## src/rtl/spi_peripheral.sv

```systemverilog
// SPI mode-0 register-write target feeding the PWM block's five control registers.
// Optional CIPO readback path is compiled in with `define SPI_READBACK_EN.
//
// state | meaning
// IDLE  | nCS high, waiting for a fresh nCS fall
// RX    | nCS low, shifting COPI on each SCLK rise
// OVF   | more than 16 SCLK rises seen; frame is discarded
module spi_peripheral #(
    parameter int MAX_ADDR = 4
) (
    input  logic       clk,
    input  logic       rst_n,
    input  logic       sclk,
    input  logic       copi,
    input  logic       ncs,
    output logic       cipo,
    output logic [7:0] en_reg_out_7_0,
    output logic [7:0] en_reg_out_15_8,
    output logic [7:0] en_reg_pwm_7_0,
    output logic [7:0] en_reg_pwm_15_8,
    output logic [7:0] pwm_duty_cycle
);

    typedef enum logic [1:0] {
        IDLE = 2'd0,
        RX   = 2'd1,
        OVF  = 2'd2
    } state_t;

    localparam logic [6:0] ADDR_LIMIT = 7'(MAX_ADDR);

    logic [2:0]  sclk_sh;
    logic [2:0]  ncs_sh;
    logic [1:0]  copi_sh;
    logic        sclk_rise;
    logic        ncs_fall;
    logic        ncs_rise;
    logic        copi_s;

    state_t      state_q;
    state_t      state_d;
    logic [4:0]  bit_cnt;
    logic [15:0] shift_q;
    logic        commit;

    // nCS chain resets low so a frame already in progress at reset release
    // never produces a fall and is ignored until nCS goes high and low again.
    always_ff @(posedge clk or negedge rst_n) begin
        if (!rst_n) begin
            sclk_sh <= 3'b000;
            ncs_sh  <= 3'b000;
            copi_sh <= 2'b00;
        end else begin
            sclk_sh <= {sclk_sh[1:0], sclk};
            ncs_sh  <= {ncs_sh[1:0], ncs};
            copi_sh <= {copi_sh[0], copi};
        end
    end

    assign sclk_rise = sclk_sh[1] & ~sclk_sh[2];
    assign ncs_fall  = ~ncs_sh[1] & ncs_sh[2];
    assign ncs_rise  = ncs_sh[1] & ~ncs_sh[2];
    assign copi_s    = copi_sh[1];

    always_ff @(posedge clk or negedge rst_n) begin
        if (!rst_n) begin
            state_q <= IDLE;
        end else begin
            state_q <= state_d;
        end
    end

    always_comb begin
        state_d = state_q;
        case (state_q)
            IDLE: begin
                if (ncs_fall) state_d = RX;
            end
            RX: begin
                if (ncs_rise)                             state_d = IDLE;
                else if (sclk_rise && bit_cnt == 5'd16)   state_d = OVF;
            end
            OVF: begin
                if (ncs_rise) state_d = IDLE;
            end
            default: state_d = IDLE;
        endcase
    end

    always_ff @(posedge clk or negedge rst_n) begin
        if (!rst_n) begin
            bit_cnt <= 5'd0;
            shift_q <= 16'h0000;
        end else if (state_q == IDLE && ncs_fall) begin
            bit_cnt <= 5'd0;
            shift_q <= 16'h0000;
        end else if (state_q == RX && sclk_rise && !ncs_rise) begin
            bit_cnt <= bit_cnt + 5'd1;
            shift_q <= {shift_q[14:0], copi_s};
        end
    end

    assign commit = (state_q == RX) && ncs_rise && (bit_cnt == 5'd16) &&
                    shift_q[15] && (shift_q[14:8] <= ADDR_LIMIT);

    always_ff @(posedge clk or negedge rst_n) begin
        if (!rst_n) begin
            en_reg_out_7_0  <= 8'h00;
            en_reg_out_15_8 <= 8'h00;
            en_reg_pwm_7_0  <= 8'h00;
            en_reg_pwm_15_8 <= 8'h00;
            pwm_duty_cycle  <= 8'h00;
        end else if (commit) begin
            case (shift_q[14:8])
                7'd0:    en_reg_out_7_0  <= shift_q[7:0];
                7'd1:    en_reg_out_15_8 <= shift_q[7:0];
                7'd2:    en_reg_pwm_7_0  <= shift_q[7:0];
                7'd3:    en_reg_pwm_15_8 <= shift_q[7:0];
                7'd4:    pwm_duty_cycle  <= shift_q[7:0];
                default: ;
            endcase
        end
    end

`ifdef SPI_READBACK_EN
    logic       sclk_fall;
    logic [7:0] hdr;
    logic [7:0] rd_data;
    logic [7:0] tx_q;
    logic       rd_q;

    assign sclk_fall = ~sclk_sh[1] & sclk_sh[2];
    // Header byte as it will stand once the 8th rise has been shifted in.
    assign hdr = {shift_q[6:0], copi_s};

    always_comb begin
        rd_data = 8'h00;
        case (hdr[6:0])
            7'd0:    rd_data = en_reg_out_7_0;
            7'd1:    rd_data = en_reg_out_15_8;
            7'd2:    rd_data = en_reg_pwm_7_0;
            7'd3:    rd_data = en_reg_pwm_15_8;
            7'd4:    rd_data = pwm_duty_cycle;
            default: rd_data = 8'h00;
        endcase
    end

    // First shift is on the fall after rise 9 so rise 9 still sees data bit 7.
    always_ff @(posedge clk or negedge rst_n) begin
        if (!rst_n) begin
            tx_q <= 8'h00;
            rd_q <= 1'b0;
            cipo <= 1'b0;
        end else begin
            if (state_q != RX || ncs_rise) begin
                rd_q <= 1'b0;
            end else if (sclk_rise && bit_cnt == 5'd7 && !hdr[7] &&
                         hdr[6:0] <= ADDR_LIMIT) begin
                tx_q <= rd_data;
                rd_q <= 1'b1;
            end else if (rd_q && sclk_fall && bit_cnt >= 5'd9) begin
                tx_q <= {tx_q[6:0], 1'b0};
            end
            cipo <= (state_d == RX && rd_q) ? tx_q[7] : 1'b0;
        end
    end
`else
    assign cipo = 1'b0;
`endif

endmodule

```

## config.mk

```make
export PLATFORM = asap7
export DESIGN_NAME = spi_peripheral
export DESIGN_NICKNAME = d
export VERILOG_FILES = /design/src/rtl/spi_peripheral.sv
export SDC_FILE = /design/constraint.sdc
export NUM_CORES = 1
export LEC_CHECK = 0
export CAP_MARGIN = 5
export CELL_PAD_IN_SITES_DETAIL_PLACEMENT = 1
export CELL_PAD_IN_SITES_GLOBAL_PLACEMENT = 2
export CORE_MARGIN = 2
export CORE_UTILIZATION = 43
export CORNER = BC
export DETAILED_ROUTE_END_ITERATION = 8
export DONT_BUFFER_PORTS = 1
export PLACE_DENSITY_LB_ADDON = 0.3
export SKIP_LAST_GASP = 1
export SLEW_MARGIN = 20
export SYNTH_ARGS = -nofsm -noshare
export SYNTH_HDL_FRONTEND = slang
export SYNTH_SLANG_ARGS = --single-unit
```

## constraint.sdc

```tcl
# times in ps, capacitances in fF
create_clock -name clk -period 237 [get_ports clk]
set_input_delay 47.4 -clock clk [delete_from_list [all_inputs] [get_ports clk]]
set_output_delay 47.4 -clock clk [all_outputs]
set_load 1 [all_outputs]
```

==> metrics.md, run 1 <==
| Metric | Value |
|---|---|
| Via density | `6.10` |
| F_max | `4.74 GHz` |
| Synth unique cells | `25` |
| Antenna Cells | `0` |
| Max Slew Vio Count | `0` |
| Area Overhead vs Synth | `14.7%` |
| TritonCTS buffer count | `9` |
| Req. time, crit path | `271 ps` |
| Die area | `210 µm²` |
| Cells after synthesis | `312` |
| Internal power | `548 µW` |
| PD cells | `15,700 nW/µm²` |
| Worst R2R Start | `bit_cnt[1]$_DFFE_PN0P_` |
| Clock share of power | `0.336` |
| Worst-path clk slew | `26 ps` |
| Final Hold Viols | `0` |
| Post-Syn Area | `47.5 µm²` |
| Sequential share of the synthesized area | `0.567` |
| Hold WC Path Type | `in -> reg` |
| Max-Cap Viols | `0` |
| Logic pwr share | `0.206` |
| Post-route ant nets | `0` |
| Wire length per cell | `1.89 µm` |
| M2 Usage GRT | `0.117` |
| CP startpoint | `bit_cnt[1]$_DFFE_PN0P_` |
| Starting density of the core | `0.444` |
| Nets | `398` |
| Core Rows | `38` |
| Port Buffers | `0` |
| Asr flop ratio synth | `1.00` |
| Mean Syn Cell Area | `0.152 µm²` |
| Root Buffer Master | `BUFx2` |
| CTS tree | `done` |
| Die Wd | `14.5 µm` |
| Setup TNS | `0 ps` |
| Leak | `25.2 nW` |
| Post-CTS Setup Bufs | `0` |
| TritonCTS Sinks | `71` |
| Measured slew at the worst slew-check pin | `94.4 ps` |
| Vias in the first global route | `2,692` |
| Die height | `14.5 µm` |
| RSZ-0062 raised after global routing | `no` |
| Synth area leaders | `DFFASRHQNx1, OA21x2, NAND2x1` |
| Hold_sp | `ncs` |
| Status | `completed` |
| Number of I/O pins | `46` |
| Routing usage on M4 | `0.0211` |
| Core Area | `107 µm²` |
| Fin crit period | `211 ps` |
| Type of origin of the critical path | `flip-flop` |
| Yosys warning count | `1` |
| Primary FF master, synth | `DFFASRHQNx1` |
| Busiest metal layer after global routing | `M2` |
| First-pass GRT wire length | `1.43 mm` |
| Leading cell types by count after synthesis | `DFFASRHQNx1, INVx1, NAND2x1` |
| Fin util | `0.509` |
| Seq cells post-synth | `71` |
| M3 global-route usage | `0.105` |
| Critical Path Fanout Max | `16` |
| Arrival @ worst endpoint | `245 ps` |
| Initial drt markers | `104` |
| Top-count cell post-synth | `DFFASRHQNx1` |
| Switching Fraction | `0.357` |
| Yosys top cell by area | `DFFASRHQNx1` |
| Slew headroom | `0.705` |
| DR vias | `2,893` |
| Final hold slack | `8.73 ps` |
| Setup Skew | `4.45 ps` |
| Worst vdd ir | `4.16 mV` |
| Final setup viols | `0` |
| Clock tree buffer depth | `2` |
| Final HPWL DP | `626 µm` |
| Total wire length | `895 µm` |
| Fraction of layout cells with a size suffix above 1 | `0.271` |
| DR pass1 iterations | `2` |
| GP Congestion | `0.540` |
| Final Cycle Share | `0.890` |
| Residual DRC count | `0` |
| Grt total ovfl | `0` |
| Setup CP Type | `reg -> reg` |
| Sequential Power Share | `0.458` |
| Worst R2R Setup Slack | `26 ps` |
| All-layer global routing usage | `0.0533` |
| H-Tree Level Count | `3` |
| Largest net degree at the start of global routing | `72` |
| Worst skew pair latency | `47 ps` |
| Yosys top cell area share | `0.567` |
| CP endpoint kind | `flip-flop` |
| Sw Pwr | `304 µW` |
layer usage:
layer	part of all wire	routed length (µm)
M2	0.38	341
M3	0.50	448
M4	0.079	71
M5	0.038	34
M6	0	0
M7	0	0
worst max-delay path, cell delays in order, from the launching register on:
cell and delay (ps):
DFFASRHQNx1 59, AND4x1 26, AND4x2 32, AND5x2 52, OA21x2 24
final cells by class:
type	instances	area, µm²
clock buffers	14	1.39
clock inverters	2	0.146
fillers	715	52.5
inverters	69	3.03
multi-input cells	157	16.1
flip-flops and latches	71	26.9
well taps	76	2.22
tie cells	72	3.15
repair buffers	13	1.49
flip-flops by register name, indices dropped and copies added, names as in the netlist:
| register | count |
|---|---|
| en_reg_pwm_15_8 | 8 |
| en_reg_pwm_7_0 | 8 |
| shift_q | 16 |
| pwm_duty_cycle | 8 |
| ncs_sh | 3 |
| en_reg_out_15_8 | 8 |
| sclk_sh | 3 |
| state_q | 2 |
| en_reg_out_7_0 | 8 |
| bit_cnt | 5 |
| copi_sh | 2 |
per-stage QoR:
step	std cells	worst slack (ps)	cell area [µm²]	power [mW]
4_1_cts	471	29.0	53.7	0.855
2_1_floorplan	382	39.0	50.5	0.535
3_5_place_dp	448	33.5	51.7	0.560
6_report	474	26.0	54.4	0.852
5_1_grt	474	20.7	54.4	0.888
3_3_place_gp	448	35.9	51.7	0.558
power by group through the flow:
stage,combinational (mW),clock [mW],sequential (mW)
global route,0.187,0.307,0.395
floorplan,0.145,0,0.390
finish,0.176,0.286,0.390
CTS,0.172,0.292,0.391
global placement,0.159,0,0.399
detailed placement,0.159,0,0.400
what timing repair did:
action,CTS,global route
hold buffers,7,1
gates resized for setup,0,0
hold endpoints to repair,74,7
cells in the final DEF, fill, tap and decap left out, drive strengths merged:
master	instances
TIELO	1
AO211	1
AND2	10
XNOR2	3
TIEHI	71
OAI21	1
AND4	3
OR5	2
OA211	18
INV	71
AO21	2
NOR2	1
OR3	18
OA21	40
DFFASRHQN	71
OR4	7
AND3	3
AND5	3
BUF	27
NAND2	45
kinds of logic after synthesis:
group,synth area share
AND/OR/NAND/NOR,0.188
buffers and inverters,0.0921
flip-flops,0.567
AO/OA/AOI/OAI,0.141
XOR/XNOR,0.0101
other,0.00184
final timing paths:
check / to / depth (start not counted)
max: pwm_duty_cycle[0]$_DFFE_PN0P_ / 4
min: ncs_sh[0]$_DFF_PN0_ / 2
max reg2reg: pwm_duty_cycle[0]$_DFFE_PN0P_ / 4
min reg2reg: copi_sh[1]$_DFF_PN0_ / 1
max in group asynchronous: state_q[1]$_DFFE_PN0P_ / 3
min in group asynchronous: en_reg_out_15_8[0]$_DFFE_PN0P_ / 2
(Power assumes the default switching activity.)
==> run 2, diff against run 1 <==
==> constraint.sdc (replaced) <==
# times in ps, capacitances in fF
create_clock -name clk -period 237 [get_ports clk]
set_input_delay 23.7 -clock clk [delete_from_list [all_inputs] [get_ports clk]]
set_output_delay 23.7 -clock clk [all_outputs]
set_load 1 [all_outputs]
==> metrics.md, run 2 (synthesis results as in run 1) <==
| Metric | Value |
|---|---|
| Status | `completed (unchanged)` |
| Core Rows | `38 (unchanged)` |
| Worst skew pair latency | `47 ps (about the same)` |
| Setup Skew | `4.47 ps (was 4.45 ps)` |
| Die area | `210 µm² (unchanged)` |
| Path depth of the worst reg2reg path | `4 (unchanged)` |
| Number of I/O pins | `46 (unchanged)` |
| Max Slew Vio Count | `0 (unchanged)` |
| Worst R2R Setup Slack | `26 ps (about the same)` |
| Final Cycle Share | `0.889 (was 0.890)` |
| Via density | `6.04 (was 6.10)` |
| Req. time, crit path | `270 ps (was 271 ps)` |
| All-layer global routing usage | `0.0536 (was 0.0533)` |
| Fraction of layout cells with a size suffix above 1 | `0.286 (was 0.271)` |
| Post-CTS resize count | `0 (unchanged)` |
| Worst hold path cell count | `4 (was 2)` |
| Biggest register | `shift_q (unchanged)` |
| Leak | `25.5 nW (was 25.2 nW)` |
| Slowest-stage cell, CP | `DFFASRHQNx1 (unchanged)` |
| Worst path cell trace | `AND4x1 -> AND4x2 -> AND5x2 -> OA21x2 (unchanged)` |
| Hold WC Path Type | `in -> reg (unchanged)` |
| Setup CP Type | `reg -> reg (unchanged)` |
| DR pass1 iterations | `4 (was 2)` |
| PD cells | `15,500 nW/µm² (was 15,700 nW/µm²)` |
| Worst slack at placement | `33.5 ps (unchanged)` |
| Nets | `406 (was 398)` |
| Core Area | `107 µm² (unchanged)` |
| Worst vdd ir | `4.16 mV (about the same)` |
| Max FFs per register | `16 (unchanged)` |
| Total wire length | `907 µm (was 895 µm)` |
| Critical Path Fanout Max | `16 (unchanged)` |
| Port Buffers | `0 (unchanged)` |
| Hold path endpoint | `ncs_sh[0]$_DFF_PN0_ (unchanged)` |
| Setup ws final | `26.3 ps (was 26.0 ps)` |
| Antenna Cells | `0 (unchanged)` |
| Area Overhead vs Synth | `15.9% (was 14.7%)` |
| Largest net degree at the start of global routing | `72 (unchanged)` |
| Residual DRC count | `0 (unchanged)` |
| Type of origin of the critical path | `flip-flop (unchanged)` |
| F_max | `4.75 GHz (was 4.74 GHz)` |
| CP endpoint kind | `flip-flop (unchanged)` |
| Worst R2R Start | `bit_cnt[1]$_DFFE_PN0P_ (unchanged)` |
| Final HPWL DP | `626 µm (unchanged)` |
| Post-route ant nets | `0 (unchanged)` |
| CTS tree | `done (unchanged)` |
| Max-Cap Viols | `0 (unchanged)` |
| Starting density of the core | `0.444 (unchanged)` |
| Arrival @ worst endpoint | `244 ps (was 245 ps)` |
| Vias in the first global route | `2,721 (was 2,692)` |
| Slew headroom | `0.706 (was 0.705)` |
| Largest stage delay, worst path | `59 ps (about the same)` |
| RR Endpoint | `pwm_duty_cycle[0]$_DFFE_PN0P_ (unchanged)` |
| # fillers | `715 (unchanged)` |
| Final setup viols | `0 (unchanged)` |
| Die height | `14.5 µm (unchanged)` |
| Final Hold Viols | `0 (unchanged)` |
| Setup TNS | `0 ps (unchanged)` |
| TritonCTS buffer count | `9 (unchanged)` |
| Measured slew at the worst slew-check pin | `94.2 ps (was 94.4 ps)` |
| Wire length per cell | `1.88 µm (was 1.89 µm)` |
| RSZ-0062 raised after global routing | `no (unchanged)` |
| Clock tree buffer depth | `2 (unchanged)` |
| DR vias | `2,909 (was 2,893)` |
| Hold_sp | `ncs (unchanged)` |
| Fin crit period | `211 ps (about the same)` |
| Initial drt markers | `78 (was 104)` |
| TritonCTS Sinks | `71 (unchanged)` |
| First-pass GRT wire length | `1.44 mm (was 1.43 mm)` |
| Root Buffer Master | `BUFx2 (unchanged)` |
| Die Wd | `14.5 µm (unchanged)` |
| Commonest cells after routing, fill and taps aside | `DFFASRHQNx1, TIEHIx1, INVx1, NAND2x1, OA21x2 (unchanged)` |
| GP Congestion | `0.540 (unchanged)` |
| Worst-path clk slew | `26 ps (about the same)` |
| Grt total ovfl | `0 (unchanged)` |
| H-Tree Level Count | `3 (unchanged)` |
## run 2: cell count changes in the layout (fill, tap and decap cells not counted), sizes merged
cell | previous run | this run
BUF | 27 | 35
## run 2: where the power goes
part | internal (mW) | switching [mW] | total (mW)
clock | 0.132 | 0.154 | 0.286
sequential | 0.338 | 0.0520 | 0.390
combinational | 0.0800 | 0.0986 | 0.179
## run 2: routing by layer
| layer | vias up | global-route usage | wire length [µm] |
|---|---|---|---|
| M1 | 1098 | - | - |
| M2 | 1628 | 0.116 | 345 |
| M3 | 145 | 0.106 | 455 |
| M4 | 38 | 0.0217 | 71 |
| M5 | 0 | 0.0182 | 34 |
| M6 | 0 | 0 | 0 |
| M7 | - | 0 | 0 |
## run 2: worst max path at each step
stage / start / to / slack [ps] / cells past startpoint
after floorplan: bit_cnt[1]$_DFFE_PN0P_ / en_reg_out_15_8[5]$_DFFE_PN0P_ / 39 / 7
after global placement: bit_cnt[1]$_DFFE_PN0P_ / pwm_duty_cycle[0]$_DFFE_PN0P_ / 36 / 4
after detailed placement: bit_cnt[1]$_DFFE_PN0P_ / pwm_duty_cycle[0]$_DFFE_PN0P_ / 34 / 4
after CTS: bit_cnt[0]$_DFFE_PN0P_ / en_reg_pwm_15_8[2]$_DFFE_PN0P_ / 29 / 6
after global routing: bit_cnt[0]$_DFFE_PN0P_ / en_reg_out_15_8[7]$_DFFE_PN0P_ / 21 / 6
final: bit_cnt[1]$_DFFE_PN0P_ / pwm_duty_cycle[0]$_DFFE_PN0P_ / 26 / 4
## run 2: repair_timing
| action | 4_1_cts | 5_1_grt |
|---|---|---|
| endpoints found under the setup margin | 0 | 0 |
| hold endpoints to repair | 74 | 8 |
| hold buffers | 13 | 3 |
| setup buffers | 0 | 0 |
## run 2: stage by stage
stage	area (µm²)	instances	hold slack, ps	total power [mW]	util
6_report	55.0	482	9.28	0.855	0.514
5_1_grt	55.0	482	4.37	0.891	0.514
4_1_cts	54.2	477	6.66	0.857	0.506
3_5_place_dp	51.7	448	13.8	0.560	0.483
3_3_place_gp	51.7	448	13.8	0.558	0.483
2_1_floorplan	50.5	382	6.80	0.535	-
## run 2: layout make-up
type / instances / area [µm²] / share of cell area
Sequential cell: 71 / 26.9 / 0.489
Clock inverter: 2 / 0.146 / 0.00265
Tie cell: 72 / 3.15 / 0.0572
Timing Repair Buffer: 21 / 2.07 / 0.0376
Multi-Input combinational cell: 157 / 16.1 / 0.293
Inverter: 69 / 3.03 / 0.0551
Tap cell: 76 / 2.22 / 0.0403
Clock buffer: 14 / 1.39 / 0.0252
## run 2: worst max-delay path: cells and delay by family (launching register included)
kind               cells  cell delay (ps)
DFF                    1               59
and+or+nand+nor        3              110
AOI/OAI and AO/OA      1               24
==> run 3, diff against run 2 <==
Settings changed: CORE_UTILIZATION 43 to 44, CTS_BUF_LIST set to BUFx4_ASAP7_75t_R.
==> metrics.md, run 3 (synthesis results as in run 1) <==
| Metric | Value |
|---|---|
| Largest stage delay, worst path | `57 ps (was 59 ps)` |
| Critical Path Fanout Max | `16 (unchanged)` |
| Post-route ant nets | `0 (unchanged)` |
| Hold WC Path Type | `in -> reg (unchanged)` |
| Core Rows | `37 (was 38)` |
| Internal power | `535 µW (was 550 µW)` |
| Measured slew at the worst slew-check pin | `229 ps (was 94.2 ps)` |
| Fraction of layout cells with a size suffix above 1 | `0.277 (was 0.286)` |
| Logic pwr share | `0.206 (was 0.209)` |
| Clock share of power | `0.329 (was 0.334)` |
| Sw Pwr | `306 µW (was 305 µW)` |
| Worst path cell trace | `AND4x1 -> AND4x2 -> AND5x2 -> OA21x2 (unchanged)` |
| Setup CP Type | `reg -> reg (unchanged)` |
| Via density | `6.04 (about the same)` |
| PnR Total Power | `840 µW (was 855 µW)` |
| Final Instance Area | `54.0 µm² (was 55.0 µm²)` |
| Max Slew Vio Count | `0 (unchanged)` |
| Die height | `14.4 µm (was 14.5 µm)` |
| Critical path buffers and inverters | `0 (unchanged)` |
| Slew headroom | `0.285 (was 0.706)` |
| Residual DRC count | `0 (unchanged)` |
| Max FFs per register | `16 (unchanged)` |
| GP Congestion | `0.527 (was 0.540)` |
| TritonCTS buffer count | `9 (unchanged)` |
| Final hold slack | `9.95 ps (was 9.28 ps)` |
| Max-Cap Viols | `0 (unchanged)` |
| Switching Fraction | `0.364 (was 0.357)` |
| Die area | `207 µm² (was 210 µm²)` |
| Vias in the first global route | `2,656 (was 2,721)` |
| Leak | `24.7 nW (was 25.5 nW)` |
| Total wire length | `890 µm (was 907 µm)` |
| Starting density of the core | `0.461 (was 0.444)` |
| F_max | `4.85 GHz (was 4.75 GHz)` |
| Fin crit period | `206 ps (was 211 ps)` |
| Final HPWL DP | `635 µm (was 626 µm)` |
| Setup Skew | `3.21 ps (was 4.47 ps)` |
| Core Area | `103 µm² (was 107 µm²)` |
| Post-CTS Hold Buffers | `13 (unchanged)` |
| TritonCTS Sinks | `71 (unchanged)` |
| Commonest cells after routing, fill and taps aside | `DFFASRHQNx1, TIEHIx1, INVx1, NAND2x1, OA21x2 (unchanged)` |
| Placed cell area | `51.6 µm² (was 51.7 µm²)` |
| Slowest-stage cell, CP | `DFFASRHQNx1 (unchanged)` |
| Final Hold Viols | `0 (unchanged)` |
| Post-CTS Setup Bufs | `0 (unchanged)` |
| Type of origin of the critical path | `flip-flop (unchanged)` |
| Antenna Cells | `0 (unchanged)` |
| Area Overhead vs Synth | `13.8% (was 15.9%)` |
| Status | `completed (unchanged)` |
| Port Buffers | `0 (unchanged)` |
| Number of I/O pins | `46 (unchanged)` |
| H-Tree Level Count | `3 (unchanged)` |
| All-layer global routing usage | `0.0531 (was 0.0536)` |
| Grt total ovfl | `0 (unchanged)` |
| PD cells | `15,600 nW/µm² (was 15,500 nW/µm²)` |
| DR vias | `2,871 (was 2,909)` |
| Worst vdd ir | `4.35 mV (was 4.16 mV)` |
| Biggest register | `shift_q (unchanged)` |
| Clock tree buffer depth | `2 (unchanged)` |
| Largest net degree at the start of global routing | `72 (unchanged)` |
| Initial drt markers | `55 (was 78)` |
| Nets | `401 (was 406)` |
| # fillers | `719 (was 715)` |
| Worst skew pair latency | `47 ps (about the same)` |
| Req. time, crit path | `270 ps (about the same)` |
| CP endpoint kind | `flip-flop (unchanged)` |
| Sequential Power Share | `0.464 (was 0.457)` |
| First-pass GRT wire length | `1.39 mm (was 1.44 mm)` |
| Root Buffer Master | `BUFx4 (was BUFx2)` |
| Post-CTS resize count | `0 (unchanged)` |
| CTS tree | `done (unchanged)` |
| Wire length per cell | `1.87 µm (was 1.88 µm)` |
| Die Wd | `14.4 µm (was 14.5 µm)` |
| Arrival @ worst endpoint | `239 ps (was 244 ps)` |
| RSZ-0062 raised after global routing | `no (unchanged)` |
| Worst path top cell family by delay | `simple AND/OR/NAND/NOR gates (unchanged)` |
| Final Cycle Share | `0.870 (was 0.889)` |
| Worst-path clk slew | `17 ps (was 26 ps)` |
| DR pass1 iterations | `2 (was 4)` |
| Setup TNS | `0 ps (unchanged)` |
| Final setup viols | `0 (unchanged)` |
==> run 3: power groups by stage <==
stage	Sequential, mW	Clock (mW)	Combinational, mW
2_1_floorplan	0.390	0	0.145
3_5_place_dp	0.399	0	0.160
3_3_place_gp	0.398	0	0.159
6_report	0.390	0.277	0.174
5_1_grt	0.394	0.294	0.184
4_1_cts	0.391	0.282	0.174
==> run 3: tightest hold or removal path, stage by stage <==
cell	delay [ps]
BUFx2	10
BUFx2	12
BUFx2	12
BUFx2	12
==> run 3: final cells by class <==
class,count,area [µm²],area share
Sequential cell,71,26.9,0.498
Timing Repair Buffer,16,1.21,0.0224
Tap cell,74,2.16,0.0399
Inverter,69,3.03,0.0561
Clock buffer,11,1.12,0.0208
Clock inverter,5,0.335,0.00621
Multi-Input combinational cell,157,16.1,0.298
Tie cell,72,3.15,0.0583
==> run 3: final timing paths <==
check	end	cells past startpoint	startpoint	slack, ps
setup / recovery	en_reg_out_7_0[2]$_DFFE_PN0P_	4	bit_cnt[1]$_DFFE_PN0P_	31
hold / removal	ncs_sh[0]$_DFF_PN0_	4	ncs	10
setup reg to reg	en_reg_out_7_0[2]$_DFFE_PN0P_	4	bit_cnt[1]$_DFFE_PN0P_	31
hold reg to reg	ncs_sh[1]$_DFF_PN0_	1	ncs_sh[0]$_DFF_PN0_	32
max in group asynchronous	bit_cnt[1]$_DFFE_PN0P_	1	rst_n	168
min in group asynchronous	en_reg_pwm_15_8[5]$_DFFE_PN0P_	1	rst_n	23
==> run 3: stage by stage <==
step            util  cells  setup slack (ps)
3_3_place_gp   0.501    446              36.4
4_1_cts        0.524    475              32.1
2_1_floorplan      -    382              39.0
6_report       0.524    475              30.8
5_1_grt        0.524    475              24.2
3_5_place_dp   0.501    446              34.5
==> run 3: routing by layer <==
| layer | global-route usage | vias to the layer above | routed length, µm |
|---|---|---|---|
| M1 | - | 1088 | - |
| M2 | 0.110 | 1619 | 347 |
| M3 | 0.107 | 130 | 433 |
| M4 | 0.0220 | 34 | 78 |
| M5 | 0.0209 | 0 | 31 |
| M6 | 0 | 0 | 0 |
| M7 | 0 | - | 0 |
